==> src/rtl/key_push_gen.sv <==
// Push-button conditioner: 2-FF sync, debounce, press detect, and a push request held
// until the slow consumer's tik strobe has seen it.
module key_push_gen #(
  parameter int DEBOUNCE_CYCLES = 1000000,
  parameter int CNT_W           = 20,
  parameter bit ACTIVE_LOW      = 1'b1
) (
  input  logic       CLOCK_50,
  input  logic       reset,
  input  logic       key_raw,
  input  logic       tik,
  output logic       key_level,
  output logic       press,
  output logic       push,
  output logic       push_lost,
  output logic [1:0] press_cnt
);

  localparam logic             RELEASED = ACTIVE_LOW ? 1'b1 : 1'b0;
  localparam logic [CNT_W-1:0] CNT_LAST = CNT_W'(DEBOUNCE_CYCLES - 1);

  typedef enum logic {IDLE, PENDING} state_t;

  logic             sync1_q, sync2_q;
  logic             key_sync;
  logic [CNT_W-1:0] db_cnt_q, db_cnt_d;
  logic             level_q, level_d;
  logic             press_q, press_d;
  state_t           state_q, state_d;
  logic [1:0]       press_cnt_q, press_cnt_d;
  logic             lost_q, lost_d;

  always_ff @(posedge CLOCK_50) begin
    if (reset) begin
      sync1_q <= RELEASED;
      sync2_q <= RELEASED;
    end else begin
      sync1_q <= key_raw;
      sync2_q <= sync1_q;
    end
  end

  // Normalised so that 1 always means "pressed", whatever the board polarity.
  assign key_sync = sync2_q ^ RELEASED;

  always_comb begin
    db_cnt_d = db_cnt_q;
    level_d  = level_q;
    press_d  = 1'b0;
    if (key_sync == level_q) begin
      db_cnt_d = '0;
    end else if (db_cnt_q == CNT_LAST) begin
      level_d  = key_sync;
      db_cnt_d = '0;
      press_d  = key_sync;
    end else begin
      db_cnt_d = db_cnt_q + 1'b1;
    end
  end

  always_comb begin
    state_d     = state_q;
    press_cnt_d = press_cnt_q;
    lost_d      = 1'b0;
    case (state_q)
      IDLE: begin
        if (press_q) begin
          state_d     = PENDING;
          press_cnt_d = press_cnt_q + 2'd1;
        end
      end
      PENDING: begin
        if (press_q) begin
          // A press landing on the tik is a fresh request; otherwise the old one absorbs it.
          if (tik) press_cnt_d = press_cnt_q + 2'd1;
          else     lost_d      = 1'b1;
        end else if (tik) begin
          state_d = IDLE;
        end
      end
      default: state_d = IDLE;
    endcase
  end

  always_ff @(posedge CLOCK_50) begin
    if (reset) begin
      db_cnt_q    <= '0;
      level_q     <= 1'b0;
      press_q     <= 1'b0;
      state_q     <= IDLE;
      press_cnt_q <= 2'd0;
      lost_q      <= 1'b0;
    end else begin
      db_cnt_q    <= db_cnt_d;
      level_q     <= level_d;
      press_q     <= press_d;
      state_q     <= state_d;
      press_cnt_q <= press_cnt_d;
      lost_q      <= lost_d;
    end
  end

  assign key_level = level_q;
  assign press     = press_q;
  assign push      = (state_q == PENDING);
  assign push_lost = lost_q;
  assign press_cnt = press_cnt_q;

endmodule

==> config.mk <==
export PLATFORM = ihp-sg13g2
export DESIGN_NAME = key_push_gen
export DESIGN_NICKNAME = d
export VERILOG_FILES = /design/src/rtl/key_push_gen.sv
export SDC_FILE = /design/constraint.sdc
export NUM_CORES = 1
export LEC_CHECK = 0
export BUFFER_PORTS_ARGS = -buffer_cell sg13g2_buf_2
export CAP_MARGIN = 20
export CORE_MARGIN = 20
export CORE_UTILIZATION = 40
export CTS_BUF_LIST = sg13g2_buf_16
export DETAILED_ROUTE_END_ITERATION = 10
export HOLD_SLACK_MARGIN = 0.15
export PLACE_DENSITY_LB_ADDON = 0.3
export RECOVER_POWER = 50
export SYNTH_ARGS = -nofsm -noshare
export SYNTH_HDL_FRONTEND = slang
export SYNTH_SLANG_ARGS = --single-unit
==> constraint.sdc <==
create_clock -name CLOCK_50 -period 1.9 [get_ports CLOCK_50]
set_clock_uncertainty 0.1 [all_clocks]
set_input_delay 0.285 -clock CLOCK_50 [delete_from_list [all_inputs] [get_ports CLOCK_50]]
set_output_delay 0.285 -clock CLOCK_50 [all_outputs]
set_load 0.005 [all_outputs]
Word-level counts from Yosys, hierarchy flattened
Cells that the tools add are included.

storage, ports and cells
  register bits after elaboration = 28
  input port bits = 4
  output and inout port bits = 6
  logic and storage cells = 33

cells by class
  add/subtract/negate cells = 2
  equality and inequality tests = 5
  multiplexer cells = 8
  bitwise logic cells = 5
  reductions and logical operators = 5

operators with widths
  cell                     number
  $add A20 B1 Y20 const B  1
  $eq A20 B20 Y1 const B   1
  $reduce_or A3 Y1         3
  $mux W2                  3
  $ne A2 B2 Y1 const B     3
  $not A1 Y1               5
  $pmux W2 S2              1
  $mux W1                  3
  $reduce_and A3 Y1        1
  $add A2 B1 Y2 const B    1
  $pmux W1 S2              1
  $reduce_and A2 Y1        1
  $eq A1 B1 Y1             1

Logic depth before layout (Yosys ltp)
Gate-level depths: netlist (run 1).

  word-level depth = 4
  gate-level depth with buffers = 6

Worst setup path before layout (run 1)
OpenSTA, ideal clock, no wires.

  path kind = reg-to-reg
  from = register db_cnt_q[0]
  to = register db_cnt_q[15]
  setup time = 0.138 ns
  arrival time = 0.996 ns
  data required time = 1.662 ns
  setup slack = 0.666 ns
  stages on the path, launching flop included = 7
  cells stage by stage = dfrbpq_1 > and4_1 > buf_8 > nand4_1 > buf_4 > or3_1 > a221oi_1

on the way
  word-level cells in the longest chain between the ends = 2
  elaborated cells between the ends (all ways) = 3
  classes of those cells = add/sub (1); eq/ne (1); reduce/logical (1)

RTL lines
  element                                                  RTL line  text
  start: declaration                                       26        logic [CNT_W-1:0] db_cnt_q, db_cnt_d;
  start signal: assignment                                 94        db_cnt_q <= db_cnt_d;
  branches (longest 2 deep; another with $add A20 B1 Y20)  --

Parallel ways; which one is timed is not known.
A chain may end at the register's enable or synchronous reset.

Worst setup path in the final report (run 1)
  from = register db_cnt_q[0]
  to = register db_cnt_q[18]

The elaborated chain is that of the path after synthesis.

==> flow_summary.toml, run 1 <==
[global_route]
metal4_usage_pct = 0
grt_pass1_wl_mm = 6.084
busiest_layer = "Metal2"
use_metal3_pct = 5.319
grt_pass1_vias = 995
grtUsageTotal_pct = 3.869
grt_overflow = 0
use_metal2_pct = 10.89
grt_max_degree = 9
antenna_found_initial = 0

[sta]
fmaxAchievable_mhz = 637.9
drv_fanout = 0
rsz0062_at_grt = "no"
final-setup-viol-count = 0
period_needed_ns = 1.568
hold_viol = 0
slew_headroom_pct = 88.08
finalSetupTns_ns = 0
finalMaxSlewViolations = 0
max_slew.worst_pin.slew_ns = 0.2990
finalCritPeriodShare_pct = 82.51

[power]
p_switching_uw = 165.6
ir_worst_vdd_uv = 2487
combPwrFrac_pct = 1.1
p_sw_share_pct = 12.26
p_leak_nw = 198.8
intPower_mw = 1.185
pwr-share-seq_pct = 59.2
powerDensity_mw_per_mm2 = 447.4
power_frac_clock_pct = 39.8

[route]
ant_nets = 0
drt_pre_antenna_iters = 4
drc = 0
routed_wirelength_mm = 3.672
vias = 1037
wl_per_cell_um = 20.40
drt_iter0_markers = 51
avgViaCountPerCell = 5.761

[worst_setup_path]
crit_path_end_kind = "flop"
critPathArrivalTime_ns = 1.46
critPathLaunchType = "flop"
crit_fanout = 8
crit_type = "reg -> reg"
reg2reg_slack_ns = 0.33
required_ns = 1.80

[cells_and_area]
final_cell_mix = "dfrbpq_1, tiehi, nor3_1, buf_1, xor2_1"
diodes = 0
fin_nets = 186
post-route-cell-area_sq_mm = 0.003019
drive_above_1_share_pct = 6.111
area_growth_pct = 17.93

[floorplan]
fp.dieH_um = 120
ios = 10
rows = 20
initial_core_util_pct = 42.50
die-area_sq_mm = 0.01440
core_area_sq_mm = 0.006024
fp.dieW_um = 120
tap-cell-count = 0

[clock_network]
numCtsBuffers = 5
insertion_delay_ns = 0.14
clk_path_buf_depth = 2
cts_tree = "done"
htree_levels = 2
hold_buffers = 0
clk_pin_slew_ns = 0.02
cts_setup_buffers = 0
post_cts_resized = 0
cts_root_buffer = "buf_16"
clkSinkCount = 28

[flow_run]
cap_violations = 0

[place]
io_buffers = 9
globalplace.congestion = 0.4531
placed_cell_area_sq_mm = 0.002805
dp_hpwl_mm = 2.914

[worst_hold_path]
hp-class = "reg -> reg"

[synthesis]
yosysSeqAreaShare_pct = 53.58
syn_inst = 140
yosysUniqueCellTypes = 27
syn_avg_cell_area_sq_um = 18.29
netlist_area_sq_mm = 0.002560
synth-seq-cells = 28
ys_warn_count = 1

[outcome]
status = "complete, no violations"
## kinds of logic (layout without fill, tap and decap cells)
group	count (synthesis)	in the layout	share of synthesized area (%)
and+or+nand+nor	67	67	26.01
xor gates and xnor gates	15	15	8.505
other	1	28	0.2835
buffers and inverters	13	26	4.252
AOI/OAI and AO/OA	16	16	7.371
DFF	28	28	53.58
## worst max-delay path, stage by stage, from the launching register on
cell	delay, ns
dfrbpq_1	0.22
and4_1	0.27
nand4_1	0.30
buf_1	0.21
or3_2	0.20
a221oi_1	0.12
## per-layer routing
layer / vias up / share of wire, % / routed length, um
Metal5: - / 0 / 0
Metal4: 0 / 2.9 / 108
Metal3: 23 / 39 / 1414
Metal2: 432 / 59 / 2149
Metal1: 582 / - / -
## worst paths after layout
check,startpoint,endpoint,cells past startpoint
hold / removal,sync2_q,press,1
setup / recovery,db_cnt_q[0],db_cnt_q[18],5
setup reg to reg,db_cnt_q[0],db_cnt_q[18],5
hold reg to reg,sync2_q,press,1
## through the flow
stage	hold WS, ns	setup WS, ns	utilization, %	total power [mW]	cells
CTS	0.1788	0.3360	50.33	1.365	180
finish	0.1776	0.3323	50.12	1.351	180
global placement	0.1704	0.4136	46.57	0.8182	175
global route	0.1926	0.1931	50.12	1.388	180
detailed placement	0.1762	0.3485	46.57	0.8186	175
floorplan	0.1588	0.6663	-	0.8138	167
## power groups by stage
stage | Clock (mW) | Sequential [mW] | Combinational, mW
3_5_place_dp | 0 | 0.805 | 0.0136
5_1_grt | 0.573 | 0.799 | 0.0165
2_1_floorplan | 0 | 0.805 | 0.00915
3_3_place_gp | 0 | 0.805 | 0.0134
6_report | 0.537 | 0.799 | 0.0143
4_1_cts | 0.553 | 0.799 | 0.0137
## flip-flops by register name, summed over array words and instances (netlist names)
name	count
press_cnt	2
db_cnt_q	20
sync1_q	1
push_lost	1
push	1
key_level	1
press	1
sync2_q	1
## synth_stat cells (all sizes together)
master  instances  area, sq um
or2             3        27.22
and3            4        50.80
dfrbpq         28         1372
nor4            4        43.55
o21ai           7        63.50
nor2            6        47.17
or3             5        68.95
a221oi          8        116.1
and4            2        29.03
inv             6        32.66
nor3           13        117.9
nand2b          3        27.22
a21oi           1        9.072
nand4           8        87.09
xnor2           6        87.09
tiehi           1        7.258
and2            5        45.36
buf             7        76.20
nand2           5        36.29
nand3b          1        12.70
xor2            9        130.6
nand3           8        72.58
## area by class of cell
cell class	instances	area, sq um
Sequential cell	28	1372
Multi-Input combinational cell	98	1072
Inverter	6	32.66
Tie cell	28	203.2
Timing Repair Buffer	15	112.5
Fill cell	357	3005
Clock buffer	5	226.8
Power figures use the tool's default switching activity.
==> inputs of run 2 (changes only) <==
==> constraint.sdc (replaced) <==
create_clock -name CLOCK_50 -period 1.6 [get_ports CLOCK_50]
set_clock_uncertainty 0.1 [all_clocks]
set_input_delay 0.24 -clock CLOCK_50 [delete_from_list [all_inputs] [get_ports CLOCK_50]]
set_output_delay 0.24 -clock CLOCK_50 [all_outputs]
set_load 0.005 [all_outputs]
==> flow_summary.toml, run 2 (same netlist as run 1, synthesis figures left out) <==
[floorplan]
die-area_sq_mm = 0.01440
tap-cell-count = 0
fp.dieH_um = 120
fp.dieW_um = 120
rows = 20
initial_core_util_pct = 42.50
core_area_sq_mm = 0.006024
ios = 10

[cells_and_area]
final_core_util_pct = 50.30
diodes = 0
regMostFlops = "db_cnt_q"
largest_reg_flops = 20
fin_nets = 188
final_cell_mix = "dfrbpq_1, tiehi, buf_1"
area_growth_pct = 18.36
n_fill_cell = 336
drive_above_1_share_pct = 5.495

[sta]
final-setup-viol-count = 0
drv_fanout = 0
finalMaxSlewViolations = 0
holdWs_ns = 0.1721
finalSetupTns_ns = 0
max_slew.worst_pin.slew_ns = 0.2564
slew_headroom_pct = 89.77
hold_viol = 0
fmaxAchievable_mhz = 722.5
rsz0062_at_grt = "no"
finalCritPeriodShare_pct = 86.50
period_needed_ns = 1.384

[power]
pwr-share-seq_pct = 59.0
power_mw = 1.608
powerDensity_mw_per_mm2 = 530.6
ir_worst_vdd_uv = 3777
p_switching_uw = 200.5
p_leak_nw = 201.4
p_sw_share_pct = 12.47
power_frac_clock_pct = 39.9
combPwrFrac_pct = 1.1
intPower_mw = 1.407

[global_route]
antenna_found_initial = 0
grtUsageTotal_pct = 3.956
grt_pass1_wl_mm = 6.228
grt_max_degree = 9
grt_pass1_vias = 1078
use_metal3_pct = 5.773
metal4_usage_pct = 0
use_metal2_pct = 10.69
grt_overflow = 0
busiest_layer = "Metal2"

[route]
drt_pre_antenna_iters = 4
drc = 0
avgViaCountPerCell = 5.989
drt_iter0_markers = 51
wl_per_cell_um = 20.55
routed_wirelength_mm = 3.741
vias = 1090
ant_nets = 0

[flow_run]
cap_violations = 0

[worst_setup_path]
critPathLaunchType = "flop"
required_ns = 1.49
startpoint = "db_cnt_q[6]"
crit_path_end_kind = "flop"
crit_type = "reg -> reg"
critPathArrivalTime_ns = 1.28
crit_fanout = 6
r2r-start = "db_cnt_q[6]"

[place]
io_buffers = 9
globalplace.congestion = 0.4531
dp_hpwl_mm = 2.847

[worst_hold_path]
timing.hold.worst.start = "key_raw"
hp-class = "in -> reg"

[clock_network]
cts_root_buffer = "buf_16"
clk_path_buf_depth = 2
insertion_delay_ns = 0.14
cts_tree = "done"
hold_buffers = 0
htree_levels = 2
clk_pin_slew_ns = 0.02
numCtsBuffers = 5
post_cts_resized = 0
clkSinkCount = 28
cts_setup_buffers = 0

[outcome]
status = "complete, no violations"
run 2: cell types whose count changed in the layout (fill, tap and decap cells not counted):
cell    before  now
nor2_2       1    0
nor2_1       5    6
buf_1       13   15
run 2: critical path: stages, from the launching register on:
cell and delay, ns:
dfrbpq_1 0.24, and3_1 0.18, nand4_1 0.26, buf_1 0.18
or3_1 0.15, a221oi_1 0.14
run 2: through the flow:
step,setup WS [ns],std cells,cell area [sq um]
final,0.2160,182,3030
after global routing,0.09731,182,3030
after CTS,0.2399,182,3046
after detailed placement,0.2529,177,2820
after global placement,0.3111,177,2820
after floorplan,0.3663,167,2756
run 2: per-layer routing:
metal   routed length (um)  vias up
Metal2                2132      475
Metal3                1464       24
Metal1                   -      591
Metal5                   0        -
Metal4                 144        0
run 2: power by group through the flow:
| stage | sequential (mW) | clock, mW | combinational [mW] |
|---|---|---|---|
| 3_5_place_dp | 0.956 | 0 | 0.0162 |
| 2_1_floorplan | 0.956 | 0 | 0.0109 |
| 5_1_grt | 0.949 | 0.680 | 0.0202 |
| 3_3_place_gp | 0.956 | 0 | 0.0159 |
| 4_1_cts | 0.949 | 0.658 | 0.0164 |
| 6_report | 0.949 | 0.642 | 0.0171 |
run 2: path summary, 6_finish.rpt:
path / to / slack (ns) / cells after the start
max: db_cnt_q[14] / 0.22 / 5
min reg2reg: sync2_q / 0.18 / 1
max reg2reg: db_cnt_q[14] / 0.22 / 5
min: sync1_q / 0.17 / 2
run 2: layout make-up:
type,count,area (sq um),share of cell area (%)
flip-flops and latches,28,1372,45.27
multi-input cells,98,1069,35.27
clock buffers,5,226.8,7.485
tie cells,28,203.2,6.707
repair buffers,17,127.0,4.192
inverters,6,32.66,1.078
==> inputs of run 3 (changes only) <==
--- a/config.mk
+++ b/config.mk
@@ -12,7 +12,8 @@
 export CTS_BUF_LIST = sg13g2_buf_16
 export DETAILED_ROUTE_END_ITERATION = 10
 export HOLD_SLACK_MARGIN = 0.15
-export PLACE_DENSITY_LB_ADDON = 0.3
+export MAX_ROUTING_LAYER = Metal4
+export PLACE_DENSITY = 0.59
 export RECOVER_POWER = 50
 export SYNTH_ARGS = -nofsm -noshare
 export SYNTH_HDL_FRONTEND = slang
==> flow_summary.toml, run 3 (same netlist as run 1, synthesis figures left out) <==
[outcome]
status = "complete, no violations"

[route]
ant_nets = 0
metal2_length_mm = 2.155
avgViaCountPerCell = 5.989
wl_metal3_mm = 1.653
wl_metal4_um = 39
wl_per_cell_um = 21.14
vias = 1090
drt_iter0_markers = 49
drt_pre_antenna_iters = 4
drc = 0
routed_wirelength_mm = 3.848

[worst_setup_path]
worst-path-stages = 6
regToRegEndpoint = "db_cnt_q[13]"
path_cells = "and3_1, nand4_1, buf_1, buf_1, or3_2, a221oi_1"
critPathBufInv = 2
crit_path_end_kind = "flop"
endpoint = "db_cnt_q[13]"
required_ns = 1.49
r2r-start = "db_cnt_q[5]"
reg2reg_slack_ns = 0.15
startpoint = "db_cnt_q[5]"
critical_path.slowest_cell = "dfrbpq_1"
crit_type = "reg -> reg"
ff2ff_path_depth = 6
crit_fanout = 8
critPathTopFamily = "simple AND/OR/NAND/NOR gates"
critPathLaunchType = "flop"
critPathArrivalTime_ns = 1.34
crit_top_cell = "buf_1"
critPathMaxStageDelay_ns = 0.27

[global_route]
grt_pass1_wl_mm = 6.357
grt_max_degree = 9
grtUsageTotal_pct = 5.577
antenna_found_initial = 0
grt_overflow = 0
grt_pass1_vias = 1064

[power]
intPower_mw = 1.407
powerDensity_mw_per_mm2 = 531.1
ir_worst_vdd_uv = 4261
combPwrFrac_pct = 1.1
p_sw_share_pct = 12.59
p_switching_uw = 202.8
pwr-share-seq_pct = 58.9
power_frac_clock_pct = 40.0
p_leak_nw = 199.1

[clock_network]
cts_setup_buffers = 0
cts_tree = "done"
post_cts_resized = 0
cts_root_buffer = "buf_16"
htree_levels = 2
insertion_delay_ns = 0.14
hold_buffers = 0
numCtsBuffers = 5
clk_pin_slew_ns = 0.02
clkSinkCount = 28
clk_path_buf_depth = 2

[cells_and_area]
largest_reg_flops = 20
fin_cells = 182
area_growth_pct = 18.43
regMostFlops = "db_cnt_q"
diodes = 0
final_cell_mix = "dfrbpq_1, tiehi, buf_1"
fin_nets = 188
drive_above_1_share_pct = 6.044
n_fill_cell = 350
final_core_util_pct = 50.33
post-route-cell-area_sq_mm = 0.003032

[sta]
final-setup-viol-count = 0
period_needed_ns = 1.453
slew_headroom_pct = 89.81
fmaxAchievable_mhz = 688.0
hold_viol = 0
holdWs_ns = 0.1737
finalSetupTns_ns = 0
finalCritPeriodShare_pct = 90.84
finalMaxSlewViolations = 0
max_slew.worst_pin.slew_ns = 0.2554
rsz0062_at_grt = "no"
drv_fanout = 0

[floorplan]
rows = 20
tap-cell-count = 0
fp.dieW_um = 120
fp.dieH_um = 120
initial_core_util_pct = 42.50
die-area_sq_mm = 0.01440
core_area_sq_mm = 0.006024
ios = 10

[place]
io_buffers = 9
dp_cells = 177
placed_cell_area_sq_mm = 0.002820
globalplace.congestion = 0.5532
dp_hpwl_mm = 2.933

[flow_run]
cap_violations = 0

[worst_hold_path]
hp-class = "in -> reg"
-- run 3: stage by stage --
step	power [mW]	setup WS, ns
5_1_grt	1.647	0.06815
3_5_place_dp	0.9722	0.1608
2_1_floorplan	0.9664	0.3663
3_3_place_gp	0.9718	0.2221
4_1_cts	1.624	0.1423
6_report	1.610	0.1466
-- run 3: worst min path at each step --
stage | from | to | slack [ns] | depth (start not counted)
after global placement | sync1_q | sync2_q | 0.17 | 1
after CTS | key_raw | sync1_q | 0.17 | 2
final | key_raw | sync1_q | 0.17 | 2
after global routing | key_raw | sync1_q | 0.17 | 2
after detailed placement | sync1_q | sync2_q | 0.17 | 1
after floorplan | sync2_q | press | 0.16 | 1
-- run 3: area by class of cell --
class	instances	area, sq um	area share [%]
clock buffers	5	226.8	7.481
inverters	6	32.66	1.077
multi-input cells	98	1069	35.25
flip-flops and latches	28	1372	45.24
tie cells	28	203.2	6.703
repair buffers	17	128.8	4.249
-- run 3: per-layer routing --
layer	part of all wire, %	GRT usage [%]	up-vias
Metal3	43	6.252	12
Metal1	-	-	586
Metal4	1.0	0	0
Metal2	56	10.26	492
Metal5	0	-	-
-- run 3: power by group through the flow --
stage	clock network, mW	logic [mW]	registers, mW
floorplan	0	0.0109	0.956
global placement	0	0.0161	0.956
detailed placement	0	0.0164	0.956
CTS	0.659	0.0165	0.949
global route	0.679	0.0201	0.949
finish	0.644	0.0175	0.949
